## src/rtl/alu_pkg.sv

```systemverilog
// rtl/alu_pkg.sv - shared ALU datapath types and constants for the sequential divider
package alu_pkg;

    typedef enum logic [1:0] {
        IDLE = 2'd0,
        RUN  = 2'd1,
        FIX  = 2'd2
    } div_state_e;

    localparam int DIV_WIDTH = 32;

    // Quotient reported when the divisor is zero
    localparam logic [DIV_WIDTH-1:0] DIV0_QUOTIENT = '1;

    // Iteration counter must hold the value WIDTH itself
    function automatic int div_cnt_width(input int width);
        return $clog2(width + 1);
    endfunction

    localparam int DIV_CNT_W = div_cnt_width(DIV_WIDTH);

endpackage

```

## src/rtl/divider_step.sv

```systemverilog
// rtl/divider_step.sv - one combinational restoring-division step
module divider_step
    import alu_pkg::*;
#(
    parameter int WIDTH = DIV_WIDTH
) (
    input  logic [WIDTH:0]   rem_i,
    input  logic [WIDTH-1:0] q_i,
    input  logic [WIDTH-1:0] dvsr_i,
    output logic [WIDTH:0]   rem_o,
    output logic [WIDTH-1:0] q_o
);

    logic [WIDTH+1:0] rem_sh;
    logic [WIDTH+1:0] diff;
    logic             fits;

    // Shift the next dividend bit into the partial remainder, trial-subtract, restore on borrow
    always_comb begin
        rem_sh = {rem_i, q_i[WIDTH-1]};
        diff   = rem_sh - {2'b00, dvsr_i};
        fits   = ~diff[WIDTH+1];
        rem_o  = fits ? diff[WIDTH:0] : rem_sh[WIDTH:0];
        q_o    = {q_i[WIDTH-2:0], fits};
    end

endmodule

```

## src/rtl/divider_seq.sv

```systemverilog
// rtl/divider_seq.sv - sequential restoring divider, signed/unsigned, start/busy/done handshake
module divider_seq
    import alu_pkg::*;
#(
    parameter int WIDTH = DIV_WIDTH
) (
    input  logic             clk,
    input  logic             reset,
    input  logic             start,
    input  logic             is_signed,
    input  logic [WIDTH-1:0] dividend,
    input  logic [WIDTH-1:0] divisor,
    output logic             busy,
    output logic             done,
    output logic [WIDTH-1:0] quotient,
    output logic [WIDTH-1:0] remainder,
    output logic             div_by_zero
);

    localparam int CNT_W = div_cnt_width(WIDTH);

    div_state_e       state_q, state_d;
    logic [CNT_W-1:0] cnt_q, cnt_d;
    logic [WIDTH:0]   rem_q, rem_d;
    logic [WIDTH-1:0] wq_q, wq_d;
    logic [WIDTH-1:0] dvsr_q, dvsr_d;
    logic             neg_quo_q, neg_quo_d;
    logic             neg_rem_q, neg_rem_d;
    logic             zero_q, zero_d;
    logic             busy_q, busy_d;
    logic             done_q, done_d;
    logic [WIDTH-1:0] quotient_q, quotient_d;
    logic [WIDTH-1:0] remainder_q, remainder_d;
    logic             div_by_zero_q, div_by_zero_d;

    logic [WIDTH-1:0] mag_a, mag_b;
    logic             dvsr_zero;
    logic [WIDTH:0]   step_rem;
    logic [WIDTH-1:0] step_q;

    // Operand magnitudes; signed mode works on absolute values and fixes signs at the end
    always_comb begin
        mag_a     = (is_signed && dividend[WIDTH-1]) ? -dividend : dividend;
        mag_b     = (is_signed && divisor[WIDTH-1])  ? -divisor  : divisor;
        dvsr_zero = (divisor == '0);
    end

    divider_step #(
        .WIDTH (WIDTH)
    ) u_step (
        .rem_i  (rem_q),
        .q_i    (wq_q),
        .dvsr_i (dvsr_q),
        .rem_o  (step_rem),
        .q_o    (step_q)
    );

    // Next-state and next-output logic for the IDLE/RUN/FIX sequence
    always_comb begin
        state_d       = state_q;
        cnt_d         = cnt_q;
        rem_d         = rem_q;
        wq_d          = wq_q;
        dvsr_d        = dvsr_q;
        neg_quo_d     = neg_quo_q;
        neg_rem_d     = neg_rem_q;
        zero_d        = zero_q;
        busy_d        = busy_q;
        done_d        = 1'b0;
        quotient_d    = quotient_q;
        remainder_d   = remainder_q;
        div_by_zero_d = div_by_zero_q;

        case (state_q)
            IDLE: begin
                if (start) begin
                    wq_d      = mag_a;
                    dvsr_d    = mag_b;
                    neg_quo_d = is_signed & (dividend[WIDTH-1] ^ divisor[WIDTH-1]);
                    neg_rem_d = is_signed & dividend[WIDTH-1];
                    zero_d    = dvsr_zero;
                    // On divide-by-zero the dividend magnitude parks in the remainder so the
                    // normal sign fix-up returns the original dividend unchanged
                    rem_d     = dvsr_zero ? {1'b0, mag_a} : '0;
                    cnt_d     = CNT_W'(WIDTH);
                    busy_d    = 1'b1;
                    state_d   = dvsr_zero ? FIX : RUN;
                end
            end
            RUN: begin
                rem_d = step_rem;
                wq_d  = step_q;
                cnt_d = cnt_q - CNT_W'(1);
                if (cnt_q == CNT_W'(1)) begin
                    state_d = FIX;
                end
            end
            FIX: begin
                quotient_d    = zero_q ? '1 : (neg_quo_q ? -wq_q : wq_q);
                remainder_d   = neg_rem_q ? -rem_q[WIDTH-1:0] : rem_q[WIDTH-1:0];
                div_by_zero_d = zero_q;
                done_d        = 1'b1;
                busy_d        = 1'b0;
                state_d       = IDLE;
            end
            default: begin
                state_d = IDLE;
                busy_d  = 1'b0;
            end
        endcase
    end

    // State and registered outputs; reset discards any operation in flight
    always_ff @(posedge clk or posedge reset) begin
        if (reset) begin
            state_q       <= IDLE;
            cnt_q         <= '0;
            rem_q         <= '0;
            wq_q          <= '0;
            dvsr_q        <= '0;
            neg_quo_q     <= 1'b0;
            neg_rem_q     <= 1'b0;
            zero_q        <= 1'b0;
            busy_q        <= 1'b0;
            done_q        <= 1'b0;
            quotient_q    <= '0;
            remainder_q   <= '0;
            div_by_zero_q <= 1'b0;
        end else begin
            state_q       <= state_d;
            cnt_q         <= cnt_d;
            rem_q         <= rem_d;
            wq_q          <= wq_d;
            dvsr_q        <= dvsr_d;
            neg_quo_q     <= neg_quo_d;
            neg_rem_q     <= neg_rem_d;
            zero_q        <= zero_d;
            busy_q        <= busy_d;
            done_q        <= done_d;
            quotient_q    <= quotient_d;
            remainder_q   <= remainder_d;
            div_by_zero_q <= div_by_zero_d;
        end
    end

    assign busy        = busy_q;
    assign done        = done_q;
    assign quotient    = quotient_q;
    assign remainder   = remainder_q;
    assign div_by_zero = div_by_zero_q;

endmodule

```

## config.mk

```make
export PLATFORM = asap7
export DESIGN_NAME = divider_seq
export DESIGN_NICKNAME = d
export VERILOG_FILES = /design/src/rtl/alu_pkg.sv /design/src/rtl/divider_step.sv /design/src/rtl/divider_seq.sv
export SDC_FILE = /design/constraint.sdc
export NUM_CORES = 1
export LEC_CHECK = 0
export BUFFER_PORTS_ARGS = -buffer_cell BUFx2_ASAP7_75t_R
export CAP_MARGIN = 30
export CORE_MARGIN = 2.5
export CORE_UTILIZATION = 45
export CORNER = BC
export DETAILED_ROUTE_END_ITERATION = 10
export GPL_ROUTABILITY_DRIVEN = 0
export GPL_TIMING_DRIVEN = 0
export PLACE_DENSITY = 0.7
export SYNTH_ARGS = -nofsm -noshare
export SYNTH_HDL_FRONTEND = slang
export SYNTH_SLANG_ARGS = --single-unit
```

## constraint.sdc

```tcl
# times in ps, capacitances in fF
create_clock -name clk -period 900 [get_ports clk]
set_input_delay 45 -clock clk [delete_from_list [all_inputs] [get_ports clk]]
set_output_delay 45 -clock clk [all_outputs]
set_load 1 [all_outputs]
```

# Word-level counts from Yosys, hierarchy flattened
# Index checks and enable logic that the tools add are counted.
word_totals:
  out_inout_bits: 67
  ff_bits: 175
  wordCells: 58
classes:
  reduce_logical: 9
  n_addsub: 6
  n_bitwise: 5
  n_eq_ne: 5
  n_mux: 20
ops:
  columns: ["cell", "count"]
  rows:
  - ["2-to-1 mux 32 bit", 7]
  - ["negation 32 bit", 4]
  - ["2-to-1 mux 33 bit", 2]
  - ["case mux 33 bit (2 select lines)", 1]
  - ["case mux 32 bit (2 select lines)", 1]
  - ["subtractor 34 x 32 -> 34 bit", 1]
  - ["logical NOT 32 bit", 1]
  - ["case mux 6 bit (2 select lines)", 1]
  - ["AND reduction 2 bit", 4]
  - ["== test 6 x 1 -> 1 bit, second input constant", 1]
  - ["2-to-1 mux 2 bit", 3]
  - ["2-to-1 mux 6 bit", 1]
  - ["subtractor 6 x 1 -> 6 bit, second input constant", 1]
  - ["inequality test 2 bit, second input constant", 2]
  - ["case mux 2 bit (2 select lines)", 1]
  - ["bitwise AND 1 bit", 2]
  - ["== test 2 x 1 -> 1 bit, second input constant", 1]
  - ["== test 2 bit, second input constant", 1]
  - ["logical AND 1 bit", 2]
  - ["logical NOT 2 bit", 1]
  - ["2-to-1 mux 1 bit", 2]
  - ["inverter 1 bit", 2]
  - ["case mux 1 bit (2 select lines)", 1]
  - ["nonzero test 2 bit", 1]
  - ["bitwise XOR 1 bit", 1]

# Logic depth before layout (Yosys ltp)
# Gate-level depths: netlist of run 1.
depth:
  word_depth: 5
  mapped_depth: 13
  mapped_depth_nobuf: 12

# By module
# From an unflattened synthesis of run 1, not the netlist that was laid out.
unflattened:
  hier_cells: 1697
  hier_area_um2: 220.216
by_module_without_submodules:
  columns: ["module", "instances", "cells_per_inst", "area_each_um2"]
  rows:
  - ["divider_seq", 1, 1196, 165.046]
  - ["divider_step", 1, 501, 55.171]

# Worst setup path after synthesis of run 1
# Ideal clock, no wire load.
synth_path:
  kind: "input -> register"
  startpoint: "input divisor[4]"
  endpoint: "register state_q[1]"
  n_path_buf: 1
  setup_ps: 14.7
  path_slack_ps: 558.8
  cell_stages: 10
  t_required_ps: 885.3
  arrival_ps: 326.5
  cell_sequence: "OR5x1 OR4x1 OR4x1 OR4x1 OR3x1 OR4x2 NOR2x2 BUFx6f AND3x1 OA21x2"
synth_between:
  elab_chain_len: 4
synth_lines:
  columns: ["element", "line", "rtl"]
  rows:
  - ["start, declared", "divider_seq.sv:12", "input logic [WIDTH-1:0] divisor,"]
  - ["logical NOT 32 bit", "divider_seq.sv:45", "dvsr_zero = (divisor == '0);"]
  - ["2-to-1 mux 2 bit", "divider_seq.sv:87", "state_d = dvsr_zero ? FIX : RUN;"]
  - ["2-to-1 mux 2 bit", "divider_seq.sv:76", "if (start) begin"]
  - ["case mux 2 bit (2 select lines)", "divider_seq.sv:74", "case (state_q)"]
  - ["end signal, assigned", "divider_seq.sv:130", "state_q <= state_d;"]
  - ["end, declared", "divider_seq.sv:22", "div_state_e state_q, state_d;"]
# No other way between the ends. The select of a mux whose other input is x is not followed.
# A chain may end at the register's enable or synchronous reset.

# Final worst setup path of run 1
layout_path:
  startpoint: "register rem_q[10]"
  endpoint: "register rem_q[25]"
layout_between:
  elab_chain_len: 3
layout_lines:
  columns: ["element", "line", "rtl"]
  rows:
  - ["start, declared", "divider_seq.sv:24", "logic [WIDTH:0] rem_q, rem_d;"]
  - ["start signal, assigned", "divider_seq.sv:132", "rem_q <= rem_d;"]
  - ["subtractor 34 x 32 -> 34 bit", "divider_step.sv:21", "diff = rem_sh - {2'b00, dvsr_i};"]
  - ["2-to-1 mux 33 bit", "divider_step.sv:23", "rem_o = fits ? diff[WIDTH:0] : rem_sh[WIDTH:0];"]
  - ["case mux 33 bit (2 select lines)", "divider_seq.sv:74", null]
# No other way between the ends.

==> insert_results.sql, run 1 <==
INSERT INTO impl_metrics (metric_group, metric, value, unit) VALUES
('floorplanning', 'die_h', '25.7', 'um'),
('routing', 'drt_drc_violations_left', '0', ''),
('sta', 'fin_worst_skew', '6.07', 'ps'),
('global_route', 'global_route.usage.m2', '20.5', '%'),
('yosys', 'synthesis.area', '193', 'um^2'),
('worst_setup_path', 'critical_path_arrival', '419', 'ps'),
('cts', 'cts-root-buf', 'BUFx4', ''),
('worst_setup_path', 'cpMaxStageDelayCell', 'DFFASRHQNx1', ''),
('yosys', 'syn_inst', '1408', ''),
('routing', 'post_drt_antenna_nets', '0', ''),
('floorplanning', 'width_of_the_die', '25.7', 'um'),
('cts', 'cts-resized-gates', '0', ''),
('yosys', 'postSynth.asyncResetShare', '100', '%'),
('sta', 'max_clock_freq', '2700', 'MHz'),
('yosys', 'yosys.area.top_type', 'DFFASRHQNx1', ''),
('global_route', 'grt_overflow', '0', ''),
('yosys', 'yosysUniqueCellTypes', '42', ''),
('sta', 'timing.slew.headroom', '58.9', '%'),
('yosys', 'yosys_register_bits', '175', ''),
('sta', 'finalWorstSetupSlack', '529', 'ps'),
('sta', 'fin_crit', '371', 'ps'),
('routing', 'detailroute.via_count', '14600', ''),
('layout', 'fraction_of_final_layout_cells_with_drive_strength_greater_than_1', '41.6', '%'),
('worst_setup_path', 'worst-endpoint-required', '949', 'ps'),
('worst_setup_path', 'critical-path-top-cell-by-count', 'XNOR2x2', ''),
('routing', 'post_drt_wl_per_cell', '2.60', 'um'),
('worst_setup_path', 'timing.critical_path.to_type', 'register', ''),
('sta', 'timing.setup.tns', '0', 'ps'),
('sta', 'hold_viol', '0', ''),
('worst_setup_path', 'cp_cell_sequence', 'INVx1 > AO22x1 > AO32x1 > AO221x1 > OA21x2 > OR4x1 > XNOR2x2 > BUFx2 > AO31x2 > XNOR2x2 > OAI21x1', ''),
('pwr', 'power_density', '11200', 'nW/um^2'),
('sta', 'rsz0062_at_grt', 'false', ''),
('floorplanning', 'row_count', '75', ''),
('cts', 'cts-root-to-sink-buffers', '2', ''),
('layout', 'finish.net_count', '1810', ''),
('yosys', 'yosys_most_used_dff', 'DFFASRHQNx1', ''),
('worst_setup_path', 'reg2reg_slack', '529', 'ps'),
('yosys', 'postSynthAreaPerCell', '0.137', 'um^2'),
('floorplanning', 'core-area', '418', 'um^2'),
('sta', 'drv_slew', '0', ''),
('yosys', 'synth_top_cells_by_area', 'DFFASRHQNx1, XNOR2x2, AO21x1, AND2x2, OA21x2', ''),
('layout', 'final.fill_count', '2243', ''),
('cts', 'tritoncts_clock_tree', 'done', ''),
('cts', 'clk-insertion-delay-late', '68', 'ps'),
('cts', 'cts.htree.levels', '4', ''),
('yosys', 'synth.yosys.warnings', '1', ''),
('layout', 'n_antenna_cell', '0', ''),
('yosys', 'synth-seq-area-share', '34.4', '%'),
('yosys', 'most_common_cell_in_the_netlist', 'DFFASRHQNx1', ''),
('global_route', 'grt_pass1_vias', '12700', ''),
('global_route', 'grt_first_pass_wirelength', '7340', 'um'),
('floorplanning', 'io-pin-count', '135', ''),
('floorplanning', 'start_util', '46.1', '%'),
('routing', 'viasPerCell', '7.65', ''),
('sta', 'fin_crit_sh', '41.2', '%'),
('yosys', 'top_post_synthesis_cells_by_count', 'DFFASRHQNx1, INVx1, XNOR2x2', ''),
('yosys', 'netlist.area_leader.share', '34.4', '%'),
('floorplanning', 'die-area', '660', 'um^2'),
('sta', 'worst_slew_pin_slew', '131', 'ps'),
('global_route', 'grt_start_max_net_pins', '49', ''),
('status', 'status', 'complete, no violations', ''),
('sta', 'report.final.setup_viol', '0', ''),
('pwr', 'ir_worst_vdd', '2900', 'uV'),
('worst_setup_path', 'r2r-start', 'rem_q[10]', ''),
('placement', 'pre_cts_ws', '521', 'ps'),
('global_route', 'gr-usage-all-layers', '8.75', '%'),
('cts', 'cts.sinks', '175', ''),
('worst_setup_path', 'crit_family', 'compound AO/OA/AOI/OAI gates', ''),
('worst_setup_path', 'critical_path.startpoint', 'rem_q[10]', ''),
('worst_setup_path', 'number_of_buffer_and_inverter_stages_on_the_critical_path', '2', ''),
('pwr', 'leakagePower', '127', 'nW');
==> path summary, 6_finish.rpt <==
path	endpoint	cells past startpoint
min	remainder[3]	3
max reg2reg	rem_q[25]	11
min reg2reg	quotient[25]	1
min in group clk	dvsr_q[22]	3
max in group asynchronous	rem_q[25]	5
max	rem_q[25]	11
==> worst register-to-register path: stages (launching register included) <==
cell and delay [ps]:
DFFASRHQNx1 57, INVx1 28, AO22x1 35, AO32x1 26, AO221x1 30, OA21x2 23, OR4x1 32, XNOR2x2 27
BUFx2 29, AO31x2 32, XNOR2x2 26, OAI21x1 9
==> power by group <==
group	internal (W)	leakage, nW	switching (W)
Clock	0.000132	4.92	0.000135
Sequential	0.000453	19.5	0.000133
Combinational	0.000923	103	0.000709
==> layout make-up <==
cell class / count / area (um^2) / share of cell area (%)
inverters: 160 / 7.03 / 3.16
multi-input cells: 994 / 113 / 51.0
tie cells: 175 / 7.65 / 3.44
clock buffers: 19 / 3.78 / 1.70
well taps: 150 / 4.37 / 1.96
plain buffers: 78 / 5.86 / 2.63
flip-flops and latches: 175 / 66.3 / 29.8
repair buffers: 140 / 10.9 / 4.92
clock inverters: 13 / 3.19 / 1.43
==> kinds of logic after synthesis <==
| logic type | synth area share, % |
|---|---|
| and+or+nand+nor | 18.3 |
| xor gates and xnor gates | 15.2 |
| other | 0.0227 |
| DFF | 34.4 |
| adders and majority gates | 0.991 |
| AOI/OAI and AO/OA | 24.4 |
| buffers and inverters | 6.67 |
==> per-layer routing <==
metal  part of all wire, %  wire length, um  up-vias
M7                       0                0        -
M6                   0.081                4        0
M5                     5.0              250        6
M4                      12              576      138
M3                      46             2290     1025
M2                      37             1830     8043
M1                       -                -     5350
==> per-stage QoR <==
step,hold WS (ps),utilization (%),instance area (um^2)
floorplan,37.2,-,200
global placement,38.3,51.3,214
detailed placement,38.3,51.6,215
CTS,0.537,53.3,223
global route,0.165,53.3,223
finish,1.97,53.3,223
==> registers in the layout (all words and copies together) (netlist names) <==
name / count
rem_q: 33
dvsr_q: 32
quotient: 32
remainder: 32
wq_q: 32
cnt_q: 6
state_q: 2
busy: 1
div_by_zero: 1
done: 1
neg_quo_q: 1
neg_rem_q: 1
zero_q: 1
==> cell usage in the layout, fill, tap and decap left out, types with 19 or more instances in the layout <==
cell type and count:
BUFx2 211, DFFASRHQNx1 175, TIEHIx1 175, INVx1 159, XNOR2x2 145, AO21x1 134
AND2x2 125, OA21x2 75, AND3x1 62, NAND2x1 58, OR3x1 44, XOR2x2 38
OR2x2 29, AO221x1 29, AOI22x1 29, NOR2x1 24, OAI21x1 23, AO32x1 21
OA211x2 19, AOI21x1 19
==> what timing repair did <==
item                                   in CTS  in global routing
endpoints found under the hold margin      13                  0
setup buffers                               0                  0
hold buffers                                3                  0
Power figures use the tool's default switching activity.
==> run 2: changes to the inputs <==
--- a/config.mk
+++ b/config.mk
@@ -13,7 +13,7 @@
 export DETAILED_ROUTE_END_ITERATION = 10
 export GPL_ROUTABILITY_DRIVEN = 0
 export GPL_TIMING_DRIVEN = 0
-export PLACE_DENSITY = 0.7
+export PLACE_DENSITY = 0.72
 export SYNTH_ARGS = -nofsm -noshare
 export SYNTH_HDL_FRONTEND = slang
 export SYNTH_SLANG_ARGS = --single-unit
==> constraint.sdc (replaced) <==
# times in ps, capacitances in fF
create_clock -name clk -period 320 [get_ports clk]
set_input_delay 16 -clock clk [delete_from_list [all_inputs] [get_ports clk]]
set_output_delay 16 -clock clk [all_outputs]
set_load 1 [all_outputs]
==> run 2 against run 1 <==
  * The run now ends with setup timing unresolved
  * Worst hold slack about the same
  * Combinational power rose to 3.0 times the previous value
  * First-iteration DRC count shrank 23%
  * Power grew to 2.9 times the previous value
  * Final cell count increased by 8.2%
  * Sequential cell count unchanged
  * Wire length grew 3.8%
  * Utilization grew 2.9 points
  * Sequential power grew to 2.8 times the previous value
  * Register-to-register slack worse by 550 ps
  * Critical path depth is 1 higher
  * Worst setup slack worse by 550 ps
  * Critical path type unchanged
  * Largest cell class unchanged
  * Largest power group unchanged
==> insert_results.sql, run 2 (synthesized netlist as in run 1, its figures left out) <==
INSERT INTO impl_metrics (metric_group, metric, value, unit) VALUES
('status', 'status', 'complete, but fails checks', ''),
('status', 'violations', 'setup timing', ''),
('sta', 'worst_slew_pin_slew', '128', 'ps'),
('worst_setup_path', 'number_of_buffer_and_inverter_stages_on_the_critical_path', '1', ''),
('pwr', 'p_total', '0.00724', 'W'),
('routing', 'first_pass_iters', '6', ''),
('layout', 'layout_common_cells', 'BUFx2, DFFASRHQNx1, TIEHIx1, INVx1, XNOR2x2', ''),
('cts', 'cts.sinks', '175', ''),
('sta', 'report.final.setup_viol', '33', ''),
('layout', 'layout-area-overhead-vs-synth', '21.8', '%'),
('worst_setup_path', 'worst-endpoint-required', '379', 'ps'),
('routing', 'post_drt_wl_per_cell', '2.50', 'um'),
('floorplanning', 'width_of_the_die', '25.7', 'um'),
('worst_setup_path', 'timing.critical_path.fanout_max', '10', ''),
('floorplanning', 'io-pin-count', '135', ''),
('layout', 'finish.net_count', '1967', ''),
('global_route', 'grt_pass1_vias', '13500', ''),
('sta', 'drv_slew', '0', ''),
('floorplanning', 'core-area', '418', 'um^2'),
('cts', 'cts_buffers', '17', ''),
('worst_setup_path', 'crit_family', 'compound AO/OA/AOI/OAI gates', ''),
('worst_setup_path', 'critical_path.max_stage_delay', '53', 'ps'),
('global_route', 'grt_first_pass_wirelength', '7600', 'um'),
('sta', 'fin_crit', '339', 'ps'),
('worst_hold_path', 'timing.hold.worst.class', 'in -> reg', ''),
('layout', 'layout.cells.most_common', 'BUFx2', ''),
('floorplanning', 'row_count', '75', ''),
('worst_setup_path', 'timing_worst_setup_path_type', 'reg -> reg', ''),
('worst_setup_path', 'timing.critical_path.to_type', 'register', ''),
('layout', 'final.fill_count', '2163', ''),
('global_route', 'grt_start_max_net_pins', '71', ''),
('routing', 'detailroute.via_count', '15400', ''),
('pwr', 'ir_worst_vdd', '9090', 'uV'),
('sta', 'fin_worst_skew', '5.27', 'ps'),
('sta', 'rsz0062_at_grt', 'true', ''),
('worst_setup_path', 'critical_path_arrival', '398', 'ps'),
('layout', 'final_core_utilization', '56.2', '%'),
('routing', 'viasPerCell', '7.46', ''),
('floorplanning', 'die_h', '25.7', 'um'),
('routing', 'post_drt_antenna_nets', '0', ''),
('cts', 'cts-root-to-sink-buffers', '2', ''),
('cts', 'clk-insertion-delay-late', '67', 'ps'),
('job', 'max_cap_violations', '0', ''),
('layout', 'n_antenna_cell', '0', ''),
('sta', 'timing.slew.headroom', '60.1', '%'),
('placement', 'input_output_buffers', '134', ''),
('sta', 'finalWorstSetupSlack', '-19.0', 'ps'),
('floorplanning', 'start_util', '46.1', '%'),
('worst_setup_path', 'cpMaxStageDelayCell', 'DFFASRHQNx1', ''),
('layout', 'largest-register', 'rem_q', ''),
('cts', 'cts.htree.levels', '4', ''),
('placement', 'pre_cts_ws', '-39.4', 'ps'),
('layout', 'fraction_of_final_layout_cells_with_drive_strength_greater_than_1', '47.1', '%'),
('sta', 'hold_viol', '0', ''),
('layout', 'largest_reg_flops', '33', ''),
('floorplanning', 'die-area', '660', 'um^2'),
('sta', 'timing.setup.tns', '-329', 'ps'),
('global_route', 'grt_overflow', '0', ''),
('sta', 'max_clock_freq', '2950', 'MHz'),
('placement', 'post-dp-hpwl', '4090', 'um'),
('cts', 'cts-root-buf', 'BUFx4', ''),
('cts', 'tritoncts_clock_tree', 'done', ''),
('routing', 'drt_iter0_markers', '311', ''),
('layout', 'final-seq-area', '66.3', 'um^2'),
('routing', 'final_wirelength', '5140', 'um'),
('worst_setup_path', 'reg2reg_slack', '-19', 'ps'),
('sta', 'fin_crit_sh', '106', '%'),
('worst_setup_path', 'cp_cell_sequence', 'AND2x4 > FAx1 > MAJx2 > OA211x2 > OA21x2 > OA21x2 > OR4x1 > XNOR2x2 > BUFx6f > AND2x2 > XNOR2x2 > AO222x2', ''),
('global_route', 'gr-usage-all-layers', '9.03', '%'),
('cts', 'cts.clk_slew.worst_paths', '13', 'ps'),
('worst_setup_path', 'crit_path_start_kind', 'register', ''),
('layout', 'area_taken_by_multi_input_logic_gates', '115', 'um^2'),
('pwr', 'leakagePower', '136', 'nW'),
('pwr', 'power_density', '30900', 'nW/um^2'),
('routing', 'drt_drc_violations_left', '0', '');
==> run 2: worst paths after layout <==
| kind | startpoint | end | cells after the start |
|---|---|---|---|
| min | dividend[5] | wq_q[5] | 4 |
| max in group asynchronous | reset | dvsr_q[19] | 7 |
| min reg2reg | quotient[8] | quotient[8] | 1 |
| min in group asynchronous | reset | dvsr_q[23] | 6 |
| max | wq_q[31] | rem_q[10] | 12 |
| max reg2reg | wq_q[31] | rem_q[10] | 12 |
==> run 2: routing by layer <==
metal  up-vias  track usage (%)  wire length [um]
M2        8439             20.3              1830
M4         165             2.63               618
M1        5664                -                 -
M3        1107             17.7              2420
M6           0                0                 0
M7           -                0                 0
M5           0             3.44               273
==> run 2: worst min-delay path, stage by stage <==
cell and delay, ps:
BUFx2 13, XOR2x2 18, AND2x2 15, AO221x1 16
==> run 2: timing repair <==
| item | in CTS | in global routing |
|---|---|---|
| cloned | 1 | 1 |
| setup endpoints to repair | 50 | 46 |
| pin swaps | 8 | 9 |
| hold buffers | 129 | 1 |
| hold endpoints to repair | 111 | 1 |
| resized for setup | 22 | 11 |
| setup buffers | 16 | 13 |
==> run 2: where the power goes <==
part | total (W) | internal, W | switching (W)
sequential | 0.00163 | 0.00127 | 0.000354
clock | 0.000724 | 0.000372 | 0.000352
combinational | 0.00489 | 0.00279 | 0.00210
==> run 2: through the flow <==
| step | cell area (um^2) | cells | hold slack, ps |
|---|---|---|---|
| after global placement | 215 | 1866 | 38.3 |
| after detailed placement | 215 | 1868 | 32.1 |
| final | 235 | 2061 | 1.99 |
| after CTS | 233 | 2046 | 0.270 |
| after global routing | 235 | 2061 | 0.139 |
| after floorplan | 201 | 1582 | 20.9 |
==> run 2: cell type report <==
cell class                 instances  share of cell area [%]
timing repair buffer             297                    9.62
sequential                       175                    28.3
multi-input combinational        994                    48.8
clock inverter                    11                   0.833
inverter                         160                    3.03
buffer                            78                    2.63
tie                              175                    3.26
tap                              150                    1.86
clock buffer                      21                    1.70
==> run 3: changes to the inputs <==
--- a/config.mk
+++ b/config.mk
@@ -16,4 +16,6 @@
 export PLACE_DENSITY = 0.72
 export SYNTH_ARGS = -nofsm -noshare
 export SYNTH_HDL_FRONTEND = slang
+export SYNTH_HIERARCHICAL = 1
+export SYNTH_MINIMUM_KEEP_SIZE = 0
 export SYNTH_SLANG_ARGS = --single-unit
==> run 3 against run 2 <==
  * The flow still finishes with violations (setup timing)
  * Wire length rose by 13%
  * Via count rose by 14%
  * Die area rose by 11%
  * Register-to-register slack got worse by 8 ps
  * Global-route usage rose by 0.31 points
  * Count of clock-buffer cells in the layout fell by 2
  * Non-clock buffer count rose by 48
  * Critical path depth rose by 2
  * Design area rose by 14%
  * Clock power rose by 34%
  * Fmax fell by 2.4%
  * Critical path type unchanged
  * Critical endpoint is now rem_q[4]
==> insert_results.sql, run 3 <==
INSERT INTO impl_metrics (metric_group, metric, value, unit) VALUES
('pwr', 'power.share.clock', '10.0', '%'),
('global_route', 'grt_start_max_net_pins', '78', ''),
('yosys', 'synth-seq-area-share', '30.1', '%'),
('worst_setup_path', 'timing.rr.end', 'rem_q[4]', ''),
('worst_hold_path', 'hold_end', 'wq_q[11]', ''),
('yosys', 'synth_top_cells_by_area', 'DFFASRHQNx1, XNOR2x2, AO21x1, OA21x2, INVx1', ''),
('sta', 'drv_slew', '0', ''),
('cts', 'cts-root-buf', 'BUFx8', ''),
('yosys', 'postSynth.asyncResetShare', '100', '%'),
('pwr', 'combinationalPowerShare', '72.0', '%'),
('pwr', 'p_total', '0.00968', 'W'),
('global_route', 'grt_first_pass_wirelength', '8650', 'um'),
('yosys', 'yosysUniqueCellTypes', '47', ''),
('routing', 'post_drt_antenna_nets', '0', ''),
('floorplanning', 'die-area', '736', 'um^2'),
('yosys', 'synth.yosys.warnings', '33', ''),
('sta', 'max_clock_freq', '2880', 'MHz'),
('layout', 'layout.cells.most_common', 'BUFx2', ''),
('sta', 'fin_crit_sh', '109', '%'),
('floorplanning', 'width_of_the_die', '27.1', 'um'),
('pwr', 'switching_share_of_power', '40.2', '%'),
('cts', 'cts.sinks', '175', ''),
('global_route', 'gr-usage-all-layers', '9.34', '%'),
('yosys', 'most_common_cell_in_the_netlist', 'INVx1', ''),
('floorplanning', 'die_h', '27.1', 'um'),
('routing', 'viasPerCell', '7.44', ''),
('sta', 'report.final.setup_viol', '33', ''),
('yosys', 'yosys_register_bits', '175', ''),
('layout', 'layout-area-overhead-vs-synth', '21.0', '%'),
('worst_setup_path', 'r2r-start', 'rem_q[10]', ''),
('cts', 'cts.clk_slew.worst_paths', '12', 'ps'),
('layout', 'finalInstanceArea', '267', 'um^2'),
('worst_setup_path', 'r2r.worst_path.cells', '14', ''),
('pwr', 'switching_power', '0.00389', 'W'),
('sta', 'timing.setup.tns', '-512', 'ps'),
('floorplanning', 'row_count', '81', ''),
('global_route', 'grt_overflow', '0', ''),
('worst_setup_path', 'reg2reg_slack', '-27', 'ps'),
('layout', 'layout_common_cells', 'BUFx2, INVx1, DFFASRHQNx1, TIEHIx1, AO21x1', ''),
('worst_hold_path', 'holdPathStages', '6', ''),
('floorplanning', 'io-pin-count', '135', ''),
('pwr', 'ir_worst_vdd', '14400', 'uV'),
('floorplanning', 'core-area', '482', 'um^2'),
('sta', 'fin_worst_skew', '9.02', 'ps'),
('routing', 'final_wirelength', '5820', 'um'),
('sta', 'timing.slew.headroom', '57.2', '%'),
('placement', 'post-dp-hpwl', '4600', 'um'),
('yosys', 'synthesis.area', '220', 'um^2'),
('cts', 'cts_buffers', '17', ''),
('placement', 'placement.cell_area', '243', 'um^2'),
('pwr', 'internal-power', '0.00579', 'W'),
('worst_setup_path', 'timing.critical_path.fanout_max', '5', ''),
('yosys', 'syn_inst', '1697', ''),
('yosys', 'yosys.area.top_type', 'DFFASRHQNx1', ''),
('layout', 'n_antenna_cell', '0', ''),
('pwr', 'power_density', '36300', 'nW/um^2'),
('status', 'status', 'complete, but fails checks', ''),
('global_route', 'grt_pass1_vias', '15400', ''),
('worst_setup_path', 'worst-endpoint-required', '365', 'ps'),
('cts', 'cts-root-to-sink-buffers', '2', ''),
('cts', 'cts.htree.levels', '4', ''),
('worst_hold_path', 'timing.hold.worst.class', 'in -> reg', ''),
('routing', 'post_drt_wl_per_cell', '2.47', 'um'),
('yosys', 'yosys_most_used_dff', 'DFFASRHQNx1', ''),
('floorplanning', 'start_util', '45.7', '%'),
('sta', 'worst_slew_pin_slew', '137', 'ps'),
('worst_setup_path', 'crit_path_start_kind', 'register', ''),
('worst_setup_path', 'critical_path_arrival', '393', 'ps'),
('sta', 'fin_crit', '347', 'ps'),
('sta', 'finalWorstSetupSlack', '-27.5', 'ps'),
('routing', 'first_pass_iters', '4', ''),
('job', 'max_cap_violations', '0', ''),
('yosys', 'postSynthAreaPerCell', '0.130', 'um^2'),
('status', 'violations', 'setup timing', ''),
('pwr', 'leakagePower', '159', 'nW'),
('cts', 'clk-insertion-delay-late', '66', 'ps'),
('pwr', 'seq_power_share', '17.9', '%'),
('placement', 'input_output_buffers', '133', ''),
('layout', 'largest_reg_flops', '33', ''),
('layout', 'fraction_of_final_layout_cells_with_drive_strength_greater_than_1', '46.8', '%'),
('worst_setup_path', 'timing_worst_setup_path_type', 'reg -> reg', ''),
('worst_hold_path', 'worstHoldStart', 'dividend[11]', ''),
('sta', 'rsz0062_at_grt', 'true', ''),
('routing', 'drt_iter0_markers', '430', ''),
('sta', 'hold_viol', '0', ''),
('routing', 'drt_drc_violations_left', '0', ''),
('layout', 'largest-register', 'rem_q', ''),
('routing', 'detailroute.via_count', '17500', ''),
('cts', 'tritoncts_clock_tree', 'done', ''),
('yosys', 'netlist.area_leader.share', '30.1', '%'),
('yosys', 'top_post_synthesis_cells_by_count', 'INVx1, DFFASRHQNx1, AO21x1', ''),
('worst_setup_path', 'timing.critical_path.to_type', 'register', ''),
('layout', 'finish.net_count', '2251', ''),
('layout', 'final_core_utilization', '55.3', '%');
-- run 3: cell count changes in the layout (fill, tap and decap cells not counted), moves of 16 or more --
cell and change:
INVx1 +37, OA21x2 +37, OR3x1 +32, BUFx3 +30, XNOR2x1 +29, OR2x2 +28
AND2x2 -25, INVx2 +25, AOI21x1 +17, XNOR2x2 -17, BUFx10 -16, BUFx16f +16
-- run 3: worst max-delay path by stage --
stage                     startpoint  endpoint  depth (start not counted)
final                      rem_q[10]  rem_q[4]                         14
after CTS                  rem_q[10]  rem_q[2]                         13
after detailed placement   rem_q[10]  rem_q[4]                         14
after global routing       rem_q[15]  rem_q[4]                         15
after floorplan            rem_q[15]  rem_q[4]                         15
after global placement     rem_q[10]  rem_q[4]                         14
-- run 3: stage by stage --
step | hold WS, ps | std cells | setup WS, ps
6_report | 3.35 | 2357 | -27.5
5_1_grt | 0.715 | 2357 | -33.3
4_1_cts | 0.208 | 2339 | -21.9
3_5_place_dp | 32.2 | 2168 | -55.3
3_3_place_gp | 35.6 | 2166 | -51.7
2_1_floorplan | 20.8 | 1871 | -26.1
-- run 3: cell families (layout without fill, tap and decap cells) --
group                    count (synthesis)  count (layout)  synth area share (%)
adder cells (fa/ha/maj)                 20              20                  1.22
AND/OR/NAND/NOR                        488             488                  20.3
XOR/XNOR                               195             195                  14.4
AO/OA/AOI/OAI                          459             459                  24.7
flip-flops                             175             175                  30.1
buffers and inverters                  359             683                  9.28
other                                    1             175                0.0199
-- run 3: area by class of cell --
type,instances,area (um^2)
multi-input cells,1162,134
inverters,228,10.6
well taps,162,4.72
flip-flops and latches,175,66.3
clock inverters,13,3.18
plain buffers,128,11.1
clock buffers,19,5.72
tie cells,175,7.65
fillers,2417,215
repair buffers,295,23.1
-- run 3: layer usage --
metal | track usage [%] | part of all wire, % | wire (um) | vias up
M7 | 0 | 0 | 0 | -
M1 | - | - | - | 6520
M4 | 2.81 | 12 | 719 | 118
M2 | 21.6 | 36 | 2120 | 9598
M5 | 2.76 | 3.7 | 213 | 0
M6 | 0 | 0 | 0 | 0
M3 | 18.4 | 48 | 2770 | 1297
-- run 3: worst max-delay path: stages (launching register included) --
cell	delay [ps]
DFFASRHQNx1	49
INVx2	15
XNOR2x2	30
AND2x4	15
AND3x4	17
OR4x1	27
OA21x2	19
OA211x2	25
OA21x2	26
BUFx6f	18
OR3x1	20
XNOR2x2	21
NAND2x1	6
OA211x2	27
AOI21x1	9
-- run 3: repair_timing --
action                     CTS  global route
pin swaps                   15            18
cloned                       2             0
setup buffers               41            17
hold buffers                98             2
hold endpoints to repair    90             2
setup endpoints to repair   34            33
resized for setup           65            20
-- run 3: power by group through the flow --
stage	Sequential, W	Clock, W	Combinational (W)
CTS	0.00173	0.000981	0.00683
detailed placement	0.00177	0	0.00648
finish	0.00173	0.000972	0.00697
global placement	0.00177	0	0.00643
global route	0.00176	0.00101	0.00722
floorplan	0.00172	0	0.00571
